$ cat src/rtl/i2s_codec_responder_pkg.sv
// -----------------------------------------------------------------------------
// i2s_codec_responder_pkg
//   Shared definitions for the I2S codec responder.
//   - state_t             : slot-tracking FSM state (SYNC, LEFT, RIGHT)
//   - DEFAULT_DATA_W      : default significant bits per channel word
//   - DEFAULT_SYNC_STAGES : default synchronizer depth for SCLK/LRCLK/SD_in
// -----------------------------------------------------------------------------
package i2s_codec_responder_pkg;

  localparam int DEFAULT_DATA_W      = 16;
  localparam int DEFAULT_SYNC_STAGES = 2;

  // SYNC : waiting for the first LRCLK falling edge, transmitter silent
  // LEFT : inside the left slot (LRCLK low)
  // RIGHT: inside the right slot (LRCLK high)
  typedef enum logic [1:0] {
    SYNC  = 2'd0,
    LEFT  = 2'd1,
    RIGHT = 2'd2
  } state_t;

endpackage

$ cat src/rtl/sync_edge_det.sv
// -----------------------------------------------------------------------------
// sync_edge_det
//   Brings one asynchronous level into the clk domain through SYNC_STAGES
//   flops, then registers the synchronized level once more so that single-
//   cycle rise/fall strobes can be formed.
// Ports:
//   clk   in  system clock
//   rst   in  synchronous active-high reset (clears every flop)
//   din   in  asynchronous input level
//   rise  out one-clk strobe: synchronized level went 0 -> 1
//   fall  out one-clk strobe: synchronized level went 1 -> 0
// -----------------------------------------------------------------------------
module sync_edge_det
  import i2s_codec_responder_pkg::*;
#(
  parameter int SYNC_STAGES = DEFAULT_SYNC_STAGES
) (
  input  logic clk,
  input  logic rst,
  input  logic din,
  output logic rise,
  output logic fall
);

  logic [SYNC_STAGES-1:0] sync_q;
  logic                   prev_q;
  logic                   level;

  always_ff @(posedge clk) begin
    if (rst) begin
      sync_q <= '0;
      prev_q <= 1'b0;
    end else begin
      sync_q[0] <= din;
      for (int i = 1; i < SYNC_STAGES; i++) begin
        sync_q[i] <= sync_q[i-1];
      end
      prev_q <= level;
    end
  end

  assign level = sync_q[SYNC_STAGES-1];
  assign rise  = level & ~prev_q;
  assign fall  = ~level & prev_q;

endmodule

$ cat src/rtl/i2s_codec_responder.sv
// -----------------------------------------------------------------------------
// i2s_codec_responder
//   I2S responder (codec side): the master supplies SCLK and LRCLK. Receives
//   a left/right DAC word pair on SD_in and transmits a left/right ADC word
//   pair on SD_out, both MSB first with the standard one-bit I2S delay.
//   All I2S pins are oversampled by clk (clk >= 8x SCLK).
// Ports:
//   clk       in   system clock
//   rst       in   synchronous active-high reset
//   SCLK      in   serial bit clock from the master (asynchronous)
//   LRCLK     in   word select, low = left slot, high = right slot
//   SD_in     in   serial data from the master, valid on SCLK rise
//   SD_out    out  serial data to the master, updated after SCLK fall
//   tx_left   in   left sample to transmit, captured at frame start
//   tx_right  in   right sample to transmit, captured at frame start
//   tx_req    out  one-clk pulse in the cycle tx_left/tx_right are captured
//   rx_left   out  left word of the last complete received frame
//   rx_right  out  right word of the last complete received frame
//   rx_valid  out  one-clk pulse: rx_left/rx_right just updated
//   frame_err out  one-clk pulse: LRCLK edge ended a slot that was too short
//   dbg_state out  current FSM state
// Handshake: tx_req, rx_valid and frame_err are single-cycle strobes with no
//   back-pressure; the consumer must act on them in the cycle they are high.
// -----------------------------------------------------------------------------
module i2s_codec_responder
  import i2s_codec_responder_pkg::*;
#(
  parameter int DATA_W      = DEFAULT_DATA_W,
  parameter int SYNC_STAGES = DEFAULT_SYNC_STAGES
) (
  input  logic              clk,
  input  logic              rst,
  input  logic              SCLK,
  input  logic              LRCLK,
  input  logic              SD_in,
  output logic              SD_out,
  input  logic [DATA_W-1:0] tx_left,
  input  logic [DATA_W-1:0] tx_right,
  output logic              tx_req,
  output logic [DATA_W-1:0] rx_left,
  output logic [DATA_W-1:0] rx_right,
  output logic              rx_valid,
  output logic              frame_err,
  output state_t            dbg_state
);

  // Slot counter counts SCLK rises since the last LRCLK edge and saturates
  // at DATA_W+1 (delay bit plus DATA_W data bits = a complete slot).
  localparam int              CNT_W    = $clog2(DATA_W + 2);
  localparam logic [CNT_W-1:0] CNT_MAX  = CNT_W'(DATA_W + 1);
  localparam logic [CNT_W-1:0] CNT_LAST = CNT_W'(DATA_W);
  localparam logic [CNT_W-1:0] CNT_ZERO = '0;
  localparam logic [CNT_W-1:0] CNT_ONE  = CNT_W'(1);

  // ---------------------------------------------------------------------------
  // Input synchronization
  // ---------------------------------------------------------------------------
  logic sclk_rise, sclk_fall;
  logic lr_rise, lr_fall, lr_edge;

  sync_edge_det #(.SYNC_STAGES(SYNC_STAGES)) u_sclk_det (
    .clk  (clk),
    .rst  (rst),
    .din  (SCLK),
    .rise (sclk_rise),
    .fall (sclk_fall)
  );

  sync_edge_det #(.SYNC_STAGES(SYNC_STAGES)) u_lrclk_det (
    .clk  (clk),
    .rst  (rst),
    .din  (LRCLK),
    .rise (lr_rise),
    .fall (lr_fall)
  );

  // SD_in goes through the same depth as the last sync stage of SCLK, so the
  // synchronized data bit lines up with the cycle sclk_rise is reported.
  logic [SYNC_STAGES-1:0] sd_sync_q;
  logic                   sd_sync;

  always_ff @(posedge clk) begin
    if (rst) begin
      sd_sync_q <= '0;
    end else begin
      sd_sync_q[0] <= SD_in;
      for (int i = 1; i < SYNC_STAGES; i++) begin
        sd_sync_q[i] <= sd_sync_q[i-1];
      end
    end
  end

  assign sd_sync = sd_sync_q[SYNC_STAGES-1];
  assign lr_edge = lr_rise | lr_fall;

  // ---------------------------------------------------------------------------
  // FSM: state register / next-state / output decode
  // ---------------------------------------------------------------------------
  state_t state, state_next;
  logic   in_slot, in_right;

  always_ff @(posedge clk) begin
    if (rst) begin
      state <= SYNC;
    end else begin
      state <= state_next;
    end
  end

  always_comb begin
    state_next = state;
    case (state)
      SYNC:    if (lr_fall) state_next = LEFT;
      LEFT:    if (lr_rise) state_next = RIGHT;
      RIGHT:   if (lr_fall) state_next = LEFT;
      default: state_next = SYNC;
    endcase
  end

  always_comb begin
    in_slot  = 1'b0;
    in_right = 1'b0;
    case (state)
      LEFT:    in_slot = 1'b1;
      RIGHT: begin
        in_slot  = 1'b1;
        in_right = 1'b1;
      end
      default: ;
    endcase
  end

  assign dbg_state = state;

  // ---------------------------------------------------------------------------
  // Slot bookkeeping
  // ---------------------------------------------------------------------------
  logic [CNT_W-1:0] slot_cnt;
  logic             slot_short;
  logic             sample_bit;
  logic             word_done;
  logic             drive_bit;

  assign slot_short = (slot_cnt != CNT_MAX);

  // Rise 0 carries the previous word's delay bit; rises 1..DATA_W carry data.
  assign sample_bit = sclk_rise & in_slot & ~lr_edge
                    & (slot_cnt != CNT_ZERO) & (slot_cnt <= CNT_LAST);
  assign word_done  = sample_bit & (slot_cnt == CNT_LAST);

  // At the k-th fall after the LRCLK edge the counter already holds k, so
  // falls 1..DATA_W shift data out and later falls drive the idle zero.
  assign drive_bit  = (slot_cnt != CNT_ZERO) & (slot_cnt <= CNT_LAST);

  assign tx_req    = lr_fall;
  assign frame_err = in_slot & lr_edge & slot_short;

  always_ff @(posedge clk) begin
    if (rst) begin
      slot_cnt <= '0;
    end else if (lr_edge) begin
      slot_cnt <= '0;
    end else if (sclk_rise && slot_cnt != CNT_MAX) begin
      slot_cnt <= slot_cnt + CNT_ONE;
    end
  end

  // ---------------------------------------------------------------------------
  // Transmit path
  // ---------------------------------------------------------------------------
  // The left word goes straight into the shift register at frame start; only
  // the right word needs a separate holding register so that later changes
  // of tx_right do not leak into the frame already in flight.
  logic [DATA_W-1:0] tx_hold_right;
  logic [DATA_W-1:0] tx_shift;
  logic              sd_out_q;

  always_ff @(posedge clk) begin
    if (rst) begin
      tx_hold_right <= '0;
      tx_shift      <= '0;
      sd_out_q      <= 1'b0;
    end else begin
      if (lr_fall) begin
        tx_hold_right <= tx_right;
        tx_shift      <= tx_left;
      end else if (lr_rise) begin
        tx_shift <= tx_hold_right;
      end else if (sclk_fall && in_slot) begin
        if (drive_bit) begin
          sd_out_q <= tx_shift[DATA_W-1];
          tx_shift <= tx_shift << 1;
        end else begin
          sd_out_q <= 1'b0;
        end
      end
      // An LRCLK edge coincides with the master's fall for the delay bit:
      // SD_out keeps the previous word's last bit through that fall.
      if (!in_slot) begin
        sd_out_q <= 1'b0;
      end
    end
  end

  assign SD_out = sd_out_q;

  // ---------------------------------------------------------------------------
  // Receive path
  // ---------------------------------------------------------------------------
  logic [DATA_W-2:0] rx_shift;
  logic [DATA_W-1:0] rx_word;
  logic [DATA_W-1:0] left_word;
  logic              left_ok;
  logic [DATA_W-1:0] rx_left_q, rx_right_q;
  logic              rx_valid_q;

  assign rx_word = {rx_shift, sd_sync};

  always_ff @(posedge clk) begin
    if (rst) begin
      rx_shift   <= '0;
      left_word  <= '0;
      left_ok    <= 1'b0;
      rx_left_q  <= '0;
      rx_right_q <= '0;
      rx_valid_q <= 1'b0;
    end else begin
      rx_valid_q <= 1'b0;
      // A frame is only published if its left slot ran to full length.
      if (lr_fall) begin
        left_ok <= 1'b0;
      end else if (lr_rise) begin
        left_ok <= in_slot & ~in_right & ~slot_short;
      end
      if (sample_bit) begin
        rx_shift <= rx_word[DATA_W-2:0];
      end
      if (word_done && !in_right) begin
        left_word <= rx_word;
      end
      if (word_done && in_right && left_ok) begin
        rx_left_q  <= left_word;
        rx_right_q <= rx_word;
        rx_valid_q <= 1'b1;
      end
    end
  end

  assign rx_left  = rx_left_q;
  assign rx_right = rx_right_q;
  assign rx_valid = rx_valid_q;

endmodule
$ cat config.mk
export PLATFORM = asap7
export DESIGN_NAME = i2s_codec_responder
export DESIGN_NICKNAME = d
export VERILOG_FILES = /design/src/rtl/i2s_codec_responder_pkg.sv /design/src/rtl/sync_edge_det.sv /design/src/rtl/i2s_codec_responder.sv
export SDC_FILE = /design/constraint.sdc
export NUM_CORES = 1
export LEC_CHECK = 0
export BUFFER_PORTS_ARGS = -buffer_cell BUFx4_ASAP7_75t_R
export CAP_MARGIN = 20
export CORE_MARGIN = 1
export CORE_UTILIZATION = 55
export CORNER = WC
export DETAILED_ROUTE_END_ITERATION = 8
export HOLD_SLACK_MARGIN = 15.0
export PLACE_DENSITY = 0.74
export SYNTH_ARGS = -nofsm -noshare
export SYNTH_HDL_FRONTEND = slang
export SYNTH_SLANG_ARGS = --single-unit
$ cat constraint.sdc
# times in ps, capacitances in fF
create_clock -name clk -period 550 [get_ports clk]
set_input_delay 55 -clock clk [delete_from_list [all_inputs] [get_ports clk]]
set_output_delay 55 -clock clk [all_outputs]
set_load 0.5 [all_outputs]
==> impl_metrics.toml, run 1 <==
[timing]
fmaxAchievable_mhz = 1920
slew_violations = 0
final.setup.tns_ps = 0
final_min_period_over_clock_period = 0.947
worst_slew_margin_relative_to_its_limit = 0.400
hold_viol_final = 0
finalCriticalPeriod_ps = 521
worst_pin_slew_ps = 192
unrepaired_setup_endpoints_after_global_routing = "no"
worst_clock_skew_ps = 7.13
finalSetupViolCount = 0

[pwr]
cellPowerDensity_nw_per_um2 = 4780
power.sequential.fraction = 0.439
share_clk_of_total_power = 0.490
sw_frac_of_total = 0.204
power.switching_uw = 91.9
intPower_uw = 358
static-leakage-power_nw = 1280
vdd.ir_drop.worst_mv = 1.71
power.combinational.fraction = 0.070

[critical_path]
worst_r2r_startpoint = "dbg_state[0]"
cp-end-kind = "output pin"
worst-r2r-cell-count = 5
criticalPathCategory = "reg -> out"
rrSetupSlack_ps = 70
r2r_end = "rx_shift[4]"
critical_path_rt_ps = 495
timing.critical_path.fanout_max = 20
cp_data_arrival_time_ps = 466
worst_setup_path_start_kind = "flip-flop"

[worst_hold_path]
holdCritPathClass = "in -> reg"
timing.hold.worst_path_depth = 3
hold_start = "tx_right[4]"
whs_endpoint = "tx_hold_right[4]"

[synth]
yosys_warnings = 1
synth_area_per_cell_um2 = 0.141
syn_nets = 609
synth_area_um2 = 80.7
synth-seq-area-share = 0.408
synth.distinct_cells = 30
synth.ff_latch_count = 113
netlist_instances = 572

[clock_tree]
clk_root_buffer_cell = "BUFx4_ASAP7_75t_R"
clk_latency_ps = 122
clk_transition_reported_paths_ps = 21
tritoncts = "built"
postCtsSetupBuffers = 0
ctsLongestPathBuffers = 2
cts-buffers-inserted = 17
numClockSinks = 113
cts-htree-levels = 4

[cells_and_area]
post_layout_nonfiller_instances = 748
fin_nets = 684
flow.area_growth_from_synthesis_pct = 17.0
layout-drive-gt1-share = 0.371
insertedDiodeCount = 0

[floorplan]
io_pins = 75
design.die.area_um2 = 199
row_count = 44
start_util = 0.564
floorplan.core_area_um2 = 143
floorplan.die.height_um = 14.1
die_x_um = 14.1

[global_route]
grt_start_max_net_pins = 53
grt_remaining_overflow = 0
grt_pass1_wl_mm = 2.41
grt_pass1_vias = 5272
track_usage = 0.0938

[detailed_routing]
wl_m2_um = 625
drcViolationCount = 0
wirelength_routed_mm = 1.47
m4_wirelength_um = 110
total_number_of_vias = 5459
count_of_antenna_violating_nets_left_after_detailed_routing = 0
vias_per_cell = 7.30
m3RoutedLength_um = 679
initialDrtViolationCount = 132
drtPass1Iterations = 3
routedWlPerCell_um = 1.96

[placed_design]
routabilityCongestion = 0.526
place_inst = 683
port_buffers = 74
hpwl_dp_um = 959

[run_status]
run_status = "finished, final reports clean"

[flow_run]
maxCapViolations = 0
-- worst max-delay path by stage --
stage,depth (start not counted),endpoint,slack [ps],start
2_1_floorplan,7,tx_hold_right[10],151,u_lrclk_det.prev_q
3_3_place_gp,5,rx_shift[0],97,dbg_state[0]
3_5_place_dp,5,rx_shift[4],83,dbg_state[0]
4_1_cts,5,tx_req,17,u_lrclk_det.prev_q
5_1_grt,4,frame_err,8,u_lrclk_det.sync_q[1]
6_report,4,frame_err,29,u_lrclk_det.sync_q[1]
-- Yosys cell counts --
| cell type | instances | area [um^2] |
|---|---|---|
| AOI211x1_ASAP7_75t_R | 79 | 13.8 |
| BUFx4f_ASAP7_75t_R | 6 | 0.700 |
| AND4x1_ASAP7_75t_R | 49 | 5.00 |
| INVx1_ASAP7_75t_R | 49 | 2.14 |
| AO32x1_ASAP7_75t_R | 2 | 0.233 |
| AND4x2_ASAP7_75t_R | 1 | 0.117 |
| OAI21x1_ASAP7_75t_R | 4 | 0.467 |
| XOR2x2_ASAP7_75t_R | 3 | 0.481 |
| OR4x1_ASAP7_75t_R | 2 | 0.204 |
| NOR2x1_ASAP7_75t_R | 21 | 1.84 |
| NAND3x2_ASAP7_75t_R | 1 | 0.292 |
| AND2x2_ASAP7_75t_R | 24 | 2.10 |
| AO21x1_ASAP7_75t_R | 33 | 2.89 |
| OR2x2_ASAP7_75t_R | 1 | 0.0875 |
| DFFHQNx1_ASAP7_75t_R | 113 | 33.0 |
| AND5x1_ASAP7_75t_R | 1 | 0.117 |
| BUFx3_ASAP7_75t_R | 8 | 0.700 |
| BUFx2_ASAP7_75t_R | 56 | 4.08 |
| XNOR2x2_ASAP7_75t_R | 2 | 0.321 |
| OAI22x1_ASAP7_75t_R | 1 | 0.146 |
| AND3x1_ASAP7_75t_R | 21 | 1.84 |
| OA211x2_ASAP7_75t_R | 47 | 5.48 |
| NAND2x2_ASAP7_75t_R | 1 | 0.146 |
| NAND3x1_ASAP7_75t_R | 1 | 0.160 |
| BUFx6f_ASAP7_75t_R | 3 | 0.437 |
| OR3x1_ASAP7_75t_R | 4 | 0.350 |
| OA21x2_ASAP7_75t_R | 2 | 0.204 |
| OR5x1_ASAP7_75t_R | 1 | 0.117 |
| NAND2x1_ASAP7_75t_R | 34 | 2.97 |
| XNOR2x1_ASAP7_75t_R | 2 | 0.350 |
-- state kept, by name, summed over array words and instances, names as in the netlist, 2 cells and up --
| name | count |
|---|---|
| rx_left | 16 |
| tx_shift | 16 |
| tx_hold_right | 16 |
| left_word | 16 |
| rx_shift | 15 |
| rx_right | 16 |
| dbg_state | 2 |
| u_sclk_det.sync_q | 2 |
| sd_sync_q | 2 |
| slot_cnt | 5 |
| u_lrclk_det.sync_q | 2 |
-- metrics by stage --
step	hold WS [ps]	power [mW]	area [um^2]	worst slack, ps	util
3_5_place_dp	72.5	0.233	86.8	83.4	0.606
3_3_place_gp	73.5	0.232	86.8	96.7	0.606
6_report	21.8	0.451	94.5	29.0	0.660
4_1_cts	15.3	0.452	93.9	16.7	0.656
2_1_floorplan	50.5	0.226	80.7	151	-
5_1_grt	15.1	0.461	94.5	8.17	0.660
-- what timing repair did --
action	4_1_cts	5_1_grt
hold buffers	25	8
hold endpoints to repair	24	9
resized for setup	1	1
endpoints found under the setup margin	1	1
-- layer usage --
metal	GRT usage	up-vias	part of all wire
M1	-	2187	-
M2	0.217	2967	0.43
M3	0.175	249	0.46
M4	0.0374	56	0.075
M5	0.0310	0	0.034
M6	0	0	0
M7	0	-	0
-- power by group through the flow --
stage	sequential, mW	clock (mW)	combinational, mW
2_1_floorplan	0.204	0	0.0229
3_3_place_gp	0.204	0	0.0283
3_5_place_dp	0.204	0	0.0287
4_1_cts	0.198	0.223	0.0311
5_1_grt	0.198	0.229	0.0334
6_report	0.198	0.221	0.0318
-- critical path: stages, from the launching register on --
cell and delay, ps:
DFFHQNx2_ASAP7_75t_R 111, BUFx2_ASAP7_75t_R 80, XOR2x2_ASAP7_75t_R 75, AND3x1_ASAP7_75t_R 42, BUFx4_ASAP7_75t_R 36
-- final cells by class --
type / instances / area (um^2)
tap: 88 / 2.57
multi-input combinational: 337 / 39.8
clock inverter: 1 / 0.0729
timing repair buffer: 129 / 11.8
clock buffer: 31 / 5.18
sequential: 113 / 33.0
inverter: 49 / 2.14
fill: 728 / 48.6
-- cells by family (layout without fill, tap and decap cells) --
group	Yosys count	count (layout)	share of synthesized area
flops	113	113	0.408
xor+xnor	7	7	0.0143
compound gates	168	168	0.288
simple gates	162	162	0.190
buf+inv	122	210	0.0999
-- cell usage in the layout, fill, tap and decap left out, types with 2 or more instances in the layout --
cell type and n:
XNOR2x1_ASAP7_75t_R 2, OAI21x1_ASAP7_75t_R 4, AND3x1_ASAP7_75t_R 21, NAND2x1_ASAP7_75t_R 33, INVx1_ASAP7_75t_R 49, BUFx2_ASAP7_75t_R 54
AND4x1_ASAP7_75t_R 49, BUFx10_ASAP7_75t_R 21, BUFx4f_ASAP7_75t_R 3, BUFx3_ASAP7_75t_R 5, BUFx5_ASAP7_75t_R 2, OR4x1_ASAP7_75t_R 2
DFFHQNx1_ASAP7_75t_R 112, BUFx4_ASAP7_75t_R 74, OA211x2_ASAP7_75t_R 47, AND2x2_ASAP7_75t_R 24, OR3x1_ASAP7_75t_R 4, NAND2x2_ASAP7_75t_R 2
AO32x1_ASAP7_75t_R 2, OA21x2_ASAP7_75t_R 2, NOR2x1_ASAP7_75t_R 21, XNOR2x2_ASAP7_75t_R 2, AO21x1_ASAP7_75t_R 33, XOR2x2_ASAP7_75t_R 3
AOI211x1_ASAP7_75t_R 79
No activity file was read; power rests on OpenSTA's default activity.
==> run 2: changes to the inputs <==
Settings changed: CELL_PAD_IN_SITES_DETAIL_PLACEMENT set to 0, CELL_PAD_IN_SITES_GLOBAL_PLACEMENT set to 2, CORE_UTILIZATION 55 to 39, PLACE_DENSITY 0.74 to 0.78.
==> impl_metrics.toml, run 2 (synthesis results as in run 1) <==
[critical_path]
criticalPathCategory = "reg -> out"
critical_path_rt_ps = 495
timing.critical_path.fanout_max = 14
cp_data_arrival_time_ps = 454
cp-end-kind = "output pin"
worst_setup_path_start_kind = "flip-flop"

[timing]
unrepaired_setup_endpoints_after_global_routing = "no"
hold_viol_final = 0
fmaxAchievable_mhz = 1960
worst_clock_skew_ps = 8.62
hold_slack_ps = 22.8
worst_slew_margin_relative_to_its_limit = 0.239
final.setup.tns_ps = 0
finalSetupViolCount = 0
worst_pin_slew_ps = 243
slew_violations = 0
finalCriticalPeriod_ps = 509
final_min_period_over_clock_period = 0.926

[placed_design]
place_inst = 699
hpwl_dp_mm = 1.06
port_buffers = 74
routabilityCongestion = 0.529
placed_area_um2 = 87.2

[global_route]
grt_remaining_overflow = 0
grt_start_max_net_pins = 79
grt_pass1_wl_mm = 2.62
track_usage = 0.0756
grt_pass1_vias = 5316

[floorplan]
design.die.area_um2 = 269
start_util = 0.402
floorplan.core_area_um2 = 201
die_x_um = 16.4
io_pins = 75
row_count = 52
floorplan.die.height_um = 16.4

[flow_run]
maxCapViolations = 0

[clock_tree]
tritoncts = "built"
cts-htree-levels = 4
numClockSinks = 113
cts-buffers-inserted = 17
clk_latency_ps = 122
clk_root_buffer_cell = "BUFx4_ASAP7_75t_R"
clk_transition_reported_paths_ps = 23
ctsLongestPathBuffers = 2

[worst_hold_path]
holdCritPathClass = "in -> reg"

[detailed_routing]
initialDrtViolationCount = 146
drcViolationCount = 0
routedWlPerCell_um = 2.12
count_of_antenna_violating_nets_left_after_detailed_routing = 0
total_number_of_vias = 5515
vias_per_cell = 7.14
wirelength_routed_mm = 1.63
drtPass1Iterations = 4

[cells_and_area]
post_layout_nonfiller_instances = 772
insertedDiodeCount = 0
stdcell_area_um2 = 96.6
fin_nets = 692
layout.cells.most_common_list = "DFFHQNx1_ASAP7_75t_R (112), AOI211x1_ASAP7_75t_R (79), BUFx4_ASAP7_75t_R (74)"
layout-drive-gt1-share = 0.379
final_common_cell = "DFFHQNx1_ASAP7_75t_R"
flow.area_growth_from_synthesis_pct = 19.6

[pwr]
vdd.ir_drop.worst_mv = 1.77
static-leakage-power_nw = 1320
cellPowerDensity_nw_per_um2 = 5120

[run_status]
run_status = "finished, final reports clean"
==> run 2: final timing paths <==
check                                      startpoint                to  slack, ps  cells past startpoint
worst max-delay path            u_lrclk_det.sync_q[1]         frame_err         41                      4
worst max register to register           dbg_state[0]      rx_right[12]         68                      5
worst min register to register           sd_sync_q[0]      sd_sync_q[1]         67                      1
worst min-delay path                      tx_right[6]  tx_hold_right[6]         23                      3
==> run 2: report_power, final <==
part	total [mW]	internal [mW]	switching [mW]
Sequential	0.198	0.195	0.00216
Clock	0.264	0.178	0.0859
Combinational	0.0331	0.0168	0.0153
==> run 2: final cells by class <==
class | count | area, um^2
clock inverter | 7 | 0.598
tap | 104 | 3.03
multi-input combinational | 337 | 39.8
sequential | 113 | 33.0
fill | 1017 | 104
inverter | 49 | 2.14
clock buffer | 25 | 5.72
timing repair buffer | 137 | 12.3
==> run 2: repair_timing <==
item / in CTS / in global routing
hold buffers: 26 / 15
hold endpoints to repair: 33 / 15
setup buffers: 0 / 0
setup endpoints to repair: 1 / 1
resized for setup: 1 / 1
==> run 2: per-stage QoR <==
step	power (mW)	util	setup WS, ps
after floorplan	0.226	-	151
after global placement	0.233	0.434	92.0
after detailed placement	0.233	0.434	79.2
after CTS	0.496	0.475	14.6
after global routing	0.507	0.481	23.3
final	0.495	0.481	40.8
==> run 2: critical path, stage by stage, from the launching register on <==
cell and delay (ps):
DFFHQNx2_ASAP7_75t_R 115, BUFx2_ASAP7_75t_R 66, XOR2x2_ASAP7_75t_R 70, AND3x1_ASAP7_75t_R 43, BUFx4_ASAP7_75t_R 37
==> run 2: per-layer routing <==
layer	global-route usage	wire [um]	up-vias
M1	-	-	2204
M2	0.170	669	3026
M3	0.147	802	232
M4	0.0261	105	53
M5	0.0267	57	0
M6	0	0	0
M7	0	0	-
==> run 3: changes to the inputs <==
Clock period 550 ps to 490 ps, I/O delays scaled along.
==> impl_metrics.toml, run 3 (synthesis results as in run 1) <==
[global_route]
track_usage = 0.0748
grt_pass1_wl_mm = 2.59
grt_pass1_vias = 5315
grt_start_max_net_pins = 39
grt_remaining_overflow = 0

[clock_tree]
cts-buffers-inserted = 17
cts-htree-levels = 4
tritoncts = "built"
clk_root_buffer_cell = "BUFx4_ASAP7_75t_R"
ctsLongestPathBuffers = 2
clk_transition_reported_paths_ps = 21
numClockSinks = 113
clk_latency_ps = 123

[pwr]
cellPowerDensity_nw_per_um2 = 5550
power.switching_uw = 110
share_clk_of_total_power = 0.516
static-leakage-power_nw = 1310
power.combinational.fraction = 0.069
sw_frac_of_total = 0.205
power.sequential.fraction = 0.415
intPower_uw = 424
vdd.ir_drop.worst_mv = 1.96

[floorplan]
die_x_um = 16.4
floorplan.die.height_um = 16.4
start_util = 0.402
io_pins = 75
row_count = 52
design.die.area_um2 = 269
floorplan.core_area_um2 = 201

[critical_path]
worst_setup_path_start_kind = "flip-flop"
worst_r2r_startpoint = "u_lrclk_det.sync_q[1]"
cp_data_arrival_time_ps = 419
rrSetupSlack_ps = 40
worst-r2r-cell-count = 6
criticalPathCategory = "reg -> out"
r2r_end = "rx_right[0]"
critical_path_rt_ps = 441
cp-end-kind = "output pin"
timing.critical_path.fanout_max = 18

[cells_and_area]
final_common_cell = "DFFHQNx1_ASAP7_75t_R"
insertedDiodeCount = 0
layout.cells.most_common_list = "DFFHQNx1_ASAP7_75t_R (112), AOI211x1_ASAP7_75t_R (79), BUFx4_ASAP7_75t_R (74)"
register_area_um2 = 33.0
multi_input_area_um2 = 39.7
layout-drive-gt1-share = 0.380
layout.filler_cells = 983
flow.area_growth_from_synthesis_pct = 19.4
fin_nets = 696

[detailed_routing]
routedWlPerCell_um = 2.05
total_number_of_vias = 5452
vias_per_cell = 7.03
drcViolationCount = 0
wirelength_routed_mm = 1.59
initialDrtViolationCount = 144
drtPass1Iterations = 3
count_of_antenna_violating_nets_left_after_detailed_routing = 0

[worst_hold_path]
whs_endpoint = "sd_sync_q[0]"
timing.hold.worst_path_depth = 4
holdCritPathClass = "in -> reg"
hold_start = "SD_in"

[timing]
final_min_period_over_clock_period = 0.956
hold_viol_final = 0
unrepaired_setup_endpoints_after_global_routing = "no"
worst_pin_slew_ps = 250
final.setup.tns_ps = 0
finalCriticalPeriod_ps = 468
fmaxAchievable_mhz = 2130
worst_slew_margin_relative_to_its_limit = 0.219
hold_slack_ps = 22.7
slew_violations = 0
worst_clock_skew_ps = 9.35
finalSetupViolCount = 0

[placed_design]
hpwl_dp_mm = 1.04
routabilityCongestion = 0.530
port_buffers = 74

[flow_run]
maxCapViolations = 0

[run_status]
run_status = "finished, final reports clean"
## run 3: cell count changes in the layout (fill, tap and decap cells not counted)
cell                 previous run  this run
BUFx5_ASAP7_75t_R               1         3
INVx3_ASAP7_75t_R               4         3
BUFx10_ASAP7_75t_R             18        17
BUFx24_ASAP7_75t_R              4         3
NAND2x1_ASAP7_75t_R            33        34
INVx5_ASAP7_75t_R               3         1
BUFx3_ASAP7_75t_R               3         5
BUFx2_ASAP7_75t_R              59        60
BUFx6f_ASAP7_75t_R              2         1
BUFx4f_ASAP7_75t_R              1         5
NAND2x2_ASAP7_75t_R             2         1
## run 3: power by group through the flow
stage | clock (mW) | combinational [mW] | sequential [mW]
2_1_floorplan | 0 | 0.0256 | 0.228
3_3_place_gp | 0 | 0.0322 | 0.229
3_5_place_dp | 0 | 0.0323 | 0.229
6_report | 0.276 | 0.0371 | 0.222
4_1_cts | 0.280 | 0.0369 | 0.222
5_1_grt | 0.287 | 0.0390 | 0.222
## run 3: critical path: stages, from the launching register on
cell	delay (ps)
DFFHQNx1_ASAP7_75t_R	99
BUFx6f_ASAP7_75t_R	54
XOR2x2_ASAP7_75t_R	64
AND3x1_ASAP7_75t_R	43
BUFx4_ASAP7_75t_R	37
## run 3: how the worst max path moves through the flow
stage                        end  slack, ps  depth (start not counted)          startpoint
2_1_floorplan  tx_hold_right[10]         91                          7  u_lrclk_det.prev_q
3_3_place_gp        rx_right[14]         69                          5        dbg_state[0]
3_5_place_dp        rx_right[12]         59                          5        dbg_state[0]
4_1_cts                frame_err          2                          4  u_lrclk_det.prev_q
5_1_grt                frame_err          6                          4  u_lrclk_det.prev_q
6_report               frame_err         22                          4  u_lrclk_det.prev_q
## run 3: through the flow
stage	total power [mW]	worst slack (ps)	std cells	util	instance area [um^2]
after detailed placement	0.261	59.2	699	0.434	87.2
after CTS	0.539	2.37	772	0.479	96.1
final	0.535	21.6	775	0.480	96.4
after global placement	0.261	68.8	699	0.434	87.2
after floorplan	0.254	90.7	572	-	80.7
after global routing	0.548	6.06	775	0.480	96.4
## run 3: repair_timing
| item | CTS | global route |
|---|---|---|
| setup endpoints to repair | 1 | 1 |
| hold buffers | 41 | 3 |
| pin swaps | 0 | 0 |
| endpoints found under the hold margin | 22 | 3 |
| setup buffers | 1 | 0 |
| gates resized for setup | 1 | 3 |
## run 3: per-layer routing
metal | part of all wire | up-vias | routed length (um) | track usage
M2 | 0.42 | 2966 | 670 | 0.171
M1 | - | 2211 | - | -
M4 | 0.063 | 60 | 100 | 0.0273
M6 | 0 | 0 | 0 | 0
M7 | 0 | - | 0 | 0
M5 | 0.032 | 0 | 51 | 0.0210
M3 | 0.48 | 215 | 764 | 0.145
## run 3: area by class of cell
class                      instances  area share
timing repair buffer             141       0.132
tap                              104      0.0315
clock inverter                     4     0.00333
multi-input combinational        337       0.412
clock buffer                      27      0.0575
inverter                          49      0.0222
sequential                       113       0.342
